--- src/rtl/aux_seg_scanner_pkg.sv ---
// Shared display definitions for the auxiliary display blocks.
// Holds the scanner state encoding and the hex-to-segment table.
// Seven-segment bit order is {g,f,e,d,c,b,a}, active high. Every display
// block takes that order from here.
package aux_seg_scanner_pkg;

  typedef enum logic {
    ST_BLANK = 1'b0,
    ST_SHOW  = 1'b1
  } scan_state_e;

  localparam logic [7:0] SEG_OFF = 8'hFF;

  function automatic logic [6:0] hex7(input logic [3:0] nib);
    logic [6:0] seg;
    case (nib)
      4'h0: seg = 7'h3F;
      4'h1: seg = 7'h06;
      4'h2: seg = 7'h5B;
      4'h3: seg = 7'h4F;
      4'h4: seg = 7'h66;
      4'h5: seg = 7'h6D;
      4'h6: seg = 7'h7D;
      4'h7: seg = 7'h07;
      4'h8: seg = 7'h7F;
      4'h9: seg = 7'h6F;
      4'hA: seg = 7'h77;
      4'hB: seg = 7'h7C;
      4'hC: seg = 7'h39;
      4'hD: seg = 7'h5E;
      4'hE: seg = 7'h79;
      default: seg = 7'h71;
    endcase
    return seg;
  endfunction

endpackage

--- src/rtl/aux_seg_scanner_if.sv ---
// Display bus between the divider/value source and the segment scanner.
//   div_in   : divided square wave, synchronous to clk
//   val      : 4*NumDigit hex value, nibble i on digit i
//   dp_en    : per-digit decimal point enable, 1 = lit
//   blank_en : per-digit blank, 1 = anode held off
//   seg_n    : cathodes, active low, {dp,g,f,e,d,c,b,a}
//   an_n     : anodes, active low, one-hot-low while showing
//   frame    : one-cycle pulse when the value is captured
// master drives the inputs of the scanner; slave is the scanner itself.
interface aux_seg_scanner_if #(
  parameter int unsigned NumDigit = 8
);
  logic                  div_in;
  logic [4*NumDigit-1:0] val;
  logic [NumDigit-1:0]   dp_en;
  logic [NumDigit-1:0]   blank_en;
  logic [7:0]            seg_n;
  logic [NumDigit-1:0]   an_n;
  logic                  frame;

  modport master (
    output div_in, val, dp_en, blank_en,
    input  seg_n, an_n, frame
  );

  modport slave (
    input  div_in, val, dp_en, blank_en,
    output seg_n, an_n, frame
  );
endinterface

--- src/rtl/aux_hex7seg.sv ---
// Combinational hex digit to seven-segment decoder.
//   nib : 4-bit hex digit
//   seg : segments {g,f,e,d,c,b,a}, active high
module aux_hex7seg
  import aux_seg_scanner_pkg::*;
(
  input  logic [3:0] nib,
  output logic [6:0] seg
);

  always_comb begin
    seg = hex7(nib);
  end

endmodule

--- src/rtl/aux_load_cnt.sv ---
// Auxiliary loadable down counter.
//   clk, rst : clock, asynchronous active-high reset (to RstVal)
//   load     : load load_val (wins over dec)
//   load_val : value to load
//   dec      : decrement, saturating at zero
//   cnt      : current count
module aux_load_cnt #(
  parameter int unsigned       Width  = 4,
  parameter logic [Width-1:0]  RstVal = '0
) (
  input  logic             clk,
  input  logic             rst,
  input  logic             load,
  input  logic [Width-1:0] load_val,
  input  logic             dec,
  output logic [Width-1:0] cnt
);

  always_ff @(posedge clk or posedge rst) begin
    if (rst) begin
      cnt <= RstVal;
    end else if (load) begin
      cnt <= load_val;
    end else if (dec && (cnt != '0)) begin
      cnt <= cnt - 1'b1;
    end
  end

endmodule

--- src/rtl/aux_seg_scanner.sv ---
// Multiplexes a NumDigit-digit hex value onto a common-anode seven-segment
// display, one digit per rising edge of the divided wave, with an
// all-anodes-off dead time after every advance. The value, decimal points
// and blanks are captured only when the digit index wraps to 0.
//   clk, rst : system clock, asynchronous active-high reset
//   bus      : aux_seg_scanner_if slave (div_in, val, dp_en, blank_en in;
//              seg_n, an_n, frame out)
module aux_seg_scanner
  import aux_seg_scanner_pkg::*;
#(
  parameter int unsigned NumDigit = 8,
  parameter int unsigned BlankCyc = 4
) (
  input  logic             clk,
  input  logic             rst,
  aux_seg_scanner_if.slave bus
);

  localparam int unsigned          IdxW    = (NumDigit > 1) ? $clog2(NumDigit) : 1;
  localparam int unsigned          CntW    = (BlankCyc > 0) ? $clog2(BlankCyc + 1) : 1;
  localparam logic [IdxW-1:0]      LastIdx = IdxW'(NumDigit - 1);
  localparam logic [CntW-1:0]      BlankLd = CntW'(BlankCyc);
  localparam logic [NumDigit-1:0]  Digit0  = {{(NumDigit-1){1'b0}}, 1'b1};

  logic                  div_q;
  logic                  adv;
  logic                  wrap;
  logic [IdxW-1:0]       idx;
  logic [IdxW-1:0]       nxt_idx;
  scan_state_e           state;
  scan_state_e           nxt_state;
  logic [CntW-1:0]       cnt;
  logic [4*NumDigit-1:0] lat_val;
  logic [4*NumDigit-1:0] nxt_val;
  logic [NumDigit-1:0]   lat_dp;
  logic [NumDigit-1:0]   nxt_dp;
  logic [NumDigit-1:0]   lat_blank;
  logic [NumDigit-1:0]   nxt_blank;
  logic [3:0]            nib;
  logic                  nib_dp;
  logic                  nib_blank;
  logic                  idx_ok;
  logic [6:0]            seg_hi;

  aux_load_cnt #(
    .Width  (CntW),
    .RstVal (BlankLd)
  ) u_dead_cnt (
    .clk      (clk),
    .rst      (rst),
    .load     (adv),
    .load_val (BlankLd),
    .dec      (state == ST_BLANK),
    .cnt      (cnt)
  );

  aux_hex7seg u_hex (
    .nib (nib),
    .seg (seg_hi)
  );

  // Outputs are registered from the next-cycle index/state/latches so the
  // pins change on the same edge as the scan state, without a pipeline lag.
  // Dead time runs while the counter reads BlankCyc..0, i.e. BlankCyc+1
  // blank cycles; BlankCyc = 0 skips BLANK entirely on an advance.
  always_comb begin
    adv       = bus.div_in & ~div_q;
    wrap      = adv && (idx == LastIdx);
    nxt_idx   = idx;
    if (adv) begin
      nxt_idx = wrap ? '0 : idx + 1'b1;
    end
    nxt_val   = wrap ? bus.val      : lat_val;
    nxt_dp    = wrap ? bus.dp_en    : lat_dp;
    nxt_blank = wrap ? bus.blank_en : lat_blank;

    nxt_state = state;
    if (adv) begin
      nxt_state = (BlankCyc == 0) ? ST_SHOW : ST_BLANK;
    end else if ((state == ST_BLANK) && (cnt == '0)) begin
      nxt_state = ST_SHOW;
    end

    // Unused index codes fall through to the defaults and decode as blank.
    nib       = '0;
    nib_dp    = 1'b0;
    nib_blank = 1'b1;
    idx_ok    = 1'b0;
    for (int unsigned i = 0; i < NumDigit; i++) begin
      if (nxt_idx == IdxW'(i)) begin
        nib       = nxt_val[4*i +: 4];
        nib_dp    = nxt_dp[i];
        nib_blank = nxt_blank[i];
        idx_ok    = 1'b1;
      end
    end
  end

  always_ff @(posedge clk or posedge rst) begin
    if (rst) begin
      div_q      <= 1'b0;
      idx        <= '0;
      state      <= ST_BLANK;
      lat_val    <= '0;
      lat_dp     <= '0;
      lat_blank  <= '0;
      bus.seg_n  <= SEG_OFF;
      bus.an_n   <= '1;
      bus.frame  <= 1'b0;
    end else begin
      div_q      <= bus.div_in;
      idx        <= nxt_idx;
      state      <= nxt_state;
      lat_val    <= nxt_val;
      lat_dp     <= nxt_dp;
      lat_blank  <= nxt_blank;
      bus.frame  <= wrap;
      if ((nxt_state == ST_SHOW) && idx_ok) begin
        bus.seg_n <= ~{nib_dp, seg_hi};
        bus.an_n  <= nib_blank ? '1 : ~(Digit0 << nxt_idx);
      end else begin
        bus.seg_n <= SEG_OFF;
        bus.an_n  <= '1;
      end
    end
  end

endmodule

--- src/flat_wrapper.sv ---
// flat-port wrapper written by rule: the top's interface ports become plain ports
module aux_seg_scanner_flat import aux_seg_scanner_pkg::*;
#(
  parameter int unsigned NumDigit = 8,
  parameter int unsigned BlankCyc = 4
)
  (clk, rst, bus_div_in, bus_val, bus_dp_en, bus_blank_en, bus_seg_n, bus_an_n, bus_frame);
  aux_seg_scanner_if #(.NumDigit(NumDigit)) bus_i ();
  input  logic clk;
  input  logic rst;
  input wire logic [$bits(bus_i.div_in)-1:0] bus_div_in;
  input wire logic [$bits(bus_i.val)-1:0] bus_val;
  input wire logic [$bits(bus_i.dp_en)-1:0] bus_dp_en;
  input wire logic [$bits(bus_i.blank_en)-1:0] bus_blank_en;
  output wire logic [$bits(bus_i.seg_n)-1:0] bus_seg_n;
  output wire logic [$bits(bus_i.an_n)-1:0] bus_an_n;
  output wire logic [$bits(bus_i.frame)-1:0] bus_frame;
  assign bus_i.div_in = bus_div_in;
  assign bus_i.val = bus_val;
  assign bus_i.dp_en = bus_dp_en;
  assign bus_i.blank_en = bus_blank_en;
  assign bus_seg_n = bus_i.seg_n;
  assign bus_an_n = bus_i.an_n;
  assign bus_frame = bus_i.frame;
  aux_seg_scanner #(.NumDigit(NumDigit), .BlankCyc(BlankCyc)) u_core (.clk(clk), .rst(rst), .bus(bus_i));
endmodule
--- config.mk ---
export PLATFORM = asap7
export DESIGN_NAME = aux_seg_scanner_flat
export DESIGN_NICKNAME = d
export VERILOG_FILES = /design/src/rtl/aux_seg_scanner_pkg.sv /design/src/rtl/aux_seg_scanner_if.sv /design/src/rtl/aux_hex7seg.sv /design/src/rtl/aux_load_cnt.sv /design/src/rtl/aux_seg_scanner.sv /design/src/flat_wrapper.sv
export SDC_FILE = /design/constraint.sdc
export NUM_CORES = 1
export LEC_CHECK = 0
export BUFFER_PORTS_ARGS = -buffer_cell BUFx2_ASAP7_75t_R
export CORE_UTILIZATION = 62
export CORNER = TC
export CTS_CLUSTER_SIZE = 10
export DETAILED_ROUTE_END_ITERATION = 8
export PLACE_DENSITY = 0.84
export SKIP_LAST_GASP = 1
export SYNTH_ARGS = -nofsm -noshare
export SYNTH_HDL_FRONTEND = slang
export SYNTH_SLANG_ARGS = --single-unit
export TNS_END_PERCENT = 100
--- constraint.sdc ---
# times in ps, capacitances in fF
create_clock -name clk -period 730 [get_ports clk]
set_input_delay 73 -clock clk [delete_from_list [all_inputs] [get_ports clk]]
set_output_delay 73 -clock clk [all_outputs]
set_load 1 [all_outputs]
* Yosys cells after proc, flatten, opt, wreduce, memory -nomap -nowiden
Memories as Yosys holds them, arrays and structs flattened.
Cells that the tools add are included.
** Operators by class
- Reduce and logical (&&, ||, !) cells :: 8
- Add/sub/neg operators :: 2
- Shift-type cells :: 1
- Muxes and demuxes :: 44
- Bitwise logic cells :: 5
- Equal/unequal tests :: 8
** Operators by type and width (number)
- $mux 8 :: 5
- $mux 32 :: 1
- $mux 4 :: 8
- $mux 1 :: 26
- $not 8->8 :: 2
- $eq 3x3->1 const B :: 5
- $mux 3 :: 4
- $shl 1x3->8 const A :: 1
- $eq 3x2->1 const B :: 2
- $logic_not 3->1 :: 2
- $logic_and 1x1->1 :: 4
- $add 3x1->3 const B :: 1
- $eq 3x1->1 const B :: 1
- $reduce_bool 3->1 :: 1
- $sub 3x1->3 const B :: 1
- $not 1->1 :: 2
- $reduce_bool 2->1 :: 1
- $and 1x1->1 :: 1
** Storage, ports and cells
- Register bits after elaboration :: 73
- ROM bits :: 112
- Memories kept :: 1
** Memories
- (no name shown) :: words 16, bits a word 7, rd ports 1, clocked after memory_dff 0, wr ports 0, RTL line aux_seg_scanner_pkg.sv:16 : case (nib)

* Depth between registers and ports, before layout
An unclocked memory read counts as a cell.
- Depth after elaboration :: 17
- Mapped depth :: 12
- Mapped depth without buffers :: 9

* By module
A second synthesis with hierarchy kept.
** Second synthesis, totals
- Cell total of the unflattened synthesis :: 378
- Area total of the unflattened synthesis :: 55.200 µm²
** Modules (own cells, without submodules)
- aux_seg_scanner :: area an instance 49.208 µm², cells an instance 325, sequential area each 26.536 µm², times used 1
- aux_hex7seg :: area an instance 3.499 µm², cells an instance 34, sequential area each 0.000 µm², times used 1
- aux_load_cnt :: area an instance 2.493 µm², cells an instance 19, sequential area each 1.137 µm², times used 1

* Worst setup path before layout
OpenSTA, ideal clock, no wires.
- Kind :: register -> register
- Start point :: register u_core.idx[1]
- End point :: register, netlist name u_core.bus.seg_n[3]
- Stages on the path, launching flop included :: 13
- Setup time :: 18.7 ps
- Arrival :: 344.1 ps
- Setup slack :: 367.2 ps
- Period minus slack after synthesis :: 362.8 ps
- Cell sequence :: DFFASRHQNx1 > BUFx6f > OR2x2 > OR3x1 > BUFx6f > INVx5 > OA21x2 > OA211x2 > AND3x1 > BUFx6f > AND3x1 > AO211x2 > AO21x2
** Between the ends
- Longest elaborated chain between the ends :: 16
- Elaborated cells on any way between the ends :: 34
** Ends and longest elaborated chain
- start, declared :: RTL line aux_seg_scanner.sv:28 : logic [IdxW-1:0] idx;
- start signal, assigned :: RTL line aux_seg_scanner.sv:112 : idx <= nxt_idx;
- branches (longest 15 deep; another with $add 3x1->3)
- $mux 8 * :: RTL line aux_seg_scanner.sv:118 : if ((nxt_state == ST_SHOW) && idx_ok) begin
Mark *: on every way between the ends.
A chain may end at the register's enable or synchronous reset.

* Worst setup path after layout
- Start point :: register u_core.idx[1]
- End point :: register, netlist name u_core.bus.seg_n[7]
** Between the ends
- Elaborated cells on any way between the ends :: 33
** RTL lines
- $eq 3x3->1 :: RTL line aux_seg_scanner.sv:68 : wrap = adv && (idx == LastIdx);
- $logic_and 1x1->1 :: RTL line aux_seg_scanner.sv:68
- $mux 8 :: RTL line aux_seg_scanner.sv:74 : nxt_dp = wrap ? bus.dp_en : lat_dp;
- via u_core.nxt_dp[0] :: RTL line aux_seg_scanner.sv:36 : logic [NumDigit-1:0] nxt_dp;
- $mux 1 (8 in series) :: RTL line aux_seg_scanner.sv:90 : if (nxt_idx == IdxW'(i)) begin
- $not 8->8 :: RTL line aux_seg_scanner.sv:119 : bus.seg_n <= ~{nib_dp, seg_hi};
- $mux 8 :: RTL line aux_seg_scanner.sv:118
The timed path passes the listed nets, and every way through them passes these cells.

==> summary.txt <==
Die
  • Die X: 11.45 µm
  • FP Rows: 34
  • Initial Util: 0.6425
  • Core Footprint: 86.26 µm²
  • Die Footprint: 131.2 µm²
  • I/O pins: 68
  • Die Y: 11.45 µm

Placement
  • Gpl congestion: ~0.6
  • Placed Area: 63.19 µm²
  • PortBufs: 67
  • Post-DP HPWL: 745.7 µm

Synthesis
  • FFs w/ async S/R, synth: 1.000
  • Synth Flop Type: DFFASRHQNx1
  • Mapped cell area: 55.42 µm²
  • Seq cells post-synth: 73
  • Sequential fraction of the synthesis area: 0.4993
  • Synthesized instance count: 373
  • Avg Inst Size Synth: ~0.15 µm²
  • Yosys cell types: 39
  • Yosys synthesis warning count: 1

Clock network
  • Num CTS Buffers: 9
  • Reg clk slew, reported paths: 37 ps
  • Root buffer cell: BUFx2
  • H-tree Lvls: 3
  • CTS tree: built
  • Post-CTS sizing: 0
  • CTS sink count: 73
  • Buffer count from post-CTS setup fixing: 0
  • Clock Latency Late Sink: 65 ps
  • CTS max path bufs: 2
  • CTS Hold Bufs: 0

STA
  • Worst Max-Slew Pin Slew: roughly 250 ps
  • RSZ-0062 raised after global routing: no
  • # setup viols final: 0
  • Slew Limit Fails: 0
  • Relative slew slack: 0.2295
  • Final hold violation count: 0
  • Period utilisation layout: 0.7081
  • Setup_tns: 0 ps
  • Final Skew: approximately 6.3 ps
  • Fmax: roughly 1.9 GHz
  • Fin crit period: about 520 ps

Worst setup path
  • Nature of the critical path endpoint: flop
  • CP arrival: 564 ps
  • Crit. Startpoint: u_core.idx[1]$_DFF_PP0_
  • R2R Setup Slk: 213 ps
  • Setup CP Type: reg -> reg
  • CP Capture Point: u_core.bus.seg_n[7]$_DFF_PP1_
  • Worst reg2reg path startpoint: u_core.idx[1]$_DFF_PP0_
  • Cells on worst reg2reg path: 9
  • CP max FO: 79
  • Startpoint Class: flop
  • Critical path data required time: about 780 ps
  • Reg-to-reg endpoint: u_core.bus.seg_n[7]$_DFF_PP1_

Power
  • Cell leakage power: 40.71 nW
  • Sequential share of power: 0.368
  • Logic pwr share: 0.507
  • Psw: ~0.25 mW
  • PD cells: 10010 mW/mm²
  • Int Pwr: 0.4017 mW
  • Clk network pwr share: 0.125
  • Switching Share: 0.3823
  • Peak VDD IR: 3.174 mV

Global route
  • Total global-route track usage: 0.09680
  • First-pass GRT wire length: ~1700 µm
  • Number of global-route vias before repair: 3486
  • Grt total ovfl: 0
  • Largest net degree at the start of global routing: 80

Detailed routing
  • WL final: 1023 µm
  • DR iter-0 viols: 124
  • Post-DR vias/cell: 6.614
  • Vias: 3783
  • DRC Markers: 0
  • Routed WL per cell: 1.788 µm
  • Wl on M2: 370 µm
  • M3 wire length: slightly above 500 µm
  • ANT nets after route: 0
  • Pre-antenna DRT Iters: 4
  • WL M4: 114 µm

Finish
  • ANT cells: 0
  • Share of post-route cells with drive strength above 1: 0.2738
  • Final instance area: between 60 and 70 µm²
  • Area delta synth->final: 17.26%
  • Final Util: 0.7534
  • Final nets: 550
  • Layout fillers: between 400 and 500

Worst hold path
  • Worst hold path class: in -> reg

Flow run
  • Max cap viols: 0

Outcome
  • Status: complete, no violations
-- layout by cell type, fill, tap and decap left out, drive strengths merged, types with 5 or more instances in the layout --
cell        n
AND2       16
AND3        8
AO21       54
AO221       5
BUF        84
DFFASRHQN  73
INV        42
NAND2       9
NOR2       48
OA21       11
OA211       6
OR3        26
OR4        15
OR5         7
TIEHI      73
-- power by group through the flow --
stage / clock [mW] / combinational [mW] / sequential [mW]
2_1_floorplan: 0 / 0.323 / 0.229
3_3_place_gp: 0 / 0.322 / 0.242
3_5_place_dp: 0 / 0.327 / 0.242
4_1_cts: 0.0811 / 0.328 / 0.239
5_1_grt: 0.0844 / 0.344 / 0.242
6_report: 0.0813 / 0.330 / 0.239
-- worst max-delay path, stage by stage (launching register included) --
cell and delay, ps:
DFFASRHQNx1 114, OR2x2 48, OR3x1 83, INVx5 21
BUFx3 101, NOR2x1 31, AO21x1 33, AOI22x1 16
OA211x2 27, AO21x1 18
-- flip-flops by register name (all words and copies together), names as in the netlist --
register and cells:
u_core.lat_val 32, u_core.bus.an_n 8, u_core.bus.seg_n 8, u_core.lat_blank 8, u_core.lat_dp 8, u_core.idx 3
u_core.u_dead_cnt.cnt 3, u_core.bus.frame 1, u_core.div_q 1, u_core.state 1
-- worst min path at each step --
stage,slack (ps),startpoint,depth (start not counted),endpoint
2_1_floorplan,58,u_core.u_dead_cnt.cnt[2]$_DFFE_PP1P_,1,u_core.u_dead_cnt.cnt[2]$_DFFE_PP1P_
3_5_place_dp,62,u_core.u_dead_cnt.cnt[2]$_DFFE_PP1P_,1,u_core.u_dead_cnt.cnt[2]$_DFFE_PP1P_
6_report,7,bus_div_in,1,u_core.div_q$_DFF_PP0_
4_1_cts,5,bus_div_in,1,u_core.div_q$_DFF_PP0_
5_1_grt,1,bus_div_in,1,u_core.div_q$_DFF_PP0_
3_3_place_gp,60,u_core.u_dead_cnt.cnt[2]$_DFFE_PP1P_,1,u_core.u_dead_cnt.cnt[2]$_DFFE_PP1P_
-- cell families after synthesis --
logic type	Yosys count	share of synthesized area
other cells	1	0.0007893
simple gates	138	0.2307
buf+inv	67	0.08024
fa+ha+maj	1	0.002368
compound gates	89	0.1744
flops	73	0.4993
xor+xnor	4	0.01210
-- per-layer routing --
layer	vias up	GRT usage	share of wire
M1	1446	-	-
M2	2033	0.2367	0.36
M3	271	0.1831	0.49
M4	33	0.02615	0.11
M5	0	0.03327	0.033
M6	0	0	0
M7	-	0	0
-- stage by stage --
step	setup WS, ps	instances	hold slack (ps)	power (mW)
after global routing	194.4	572	1.421	0.6706
after floorplan	350.2	445	57.81	0.5513
final	213.1	572	7.232	0.6504
after CTS	212.8	572	5.486	0.6475
after global placement	225.9	556	60.49	0.5637
after detailed placement	214.3	556	61.51	0.5696
-- layout make-up --
cell class                 instances  area (µm²)  area share
inverter                          40       1.939     0.02984
tap                               68       1.983     0.03051
multi-input combinational        232       23.26      0.3579
tie                               73       3.193     0.04914
timing repair buffer              70       5.147     0.07920
clock buffer                      14       1.618     0.02490
sequential                        73       27.67      0.4258
clock inverter                     2      0.1750    0.002692
-- cell usage after synthesis (2+ instances only) --
cell type,n,area share
BUFx3,2,0.0032
INVx5,2,0.0037
BUFx4f,2,0.0042
AO211x2,2,0.0084
OA211x2,6,0.013
OR2x2,2,0.0032
OR3x1,26,0.041
NOR2x1,48,0.076
BUFx2,17,0.022
BUFx6f,6,0.016
AO221x1,5,0.013
OA31x2,4,0.016
AOI21x1,2,0.0042
OR4x1,15,0.028
DFFASRHQNx1,73,0.50
XNOR2x1,2,0.0063
OA21x2,11,0.020
XNOR2x2,2,0.0058
NAND2x1,9,0.014
AND3x1,8,0.013
AND4x1,4,0.0074
OR5x1,7,0.015
AO21x1,53,0.084
AND2x2,15,0.024
INVx1,36,0.028
Power figures use the tool's default switching activity.
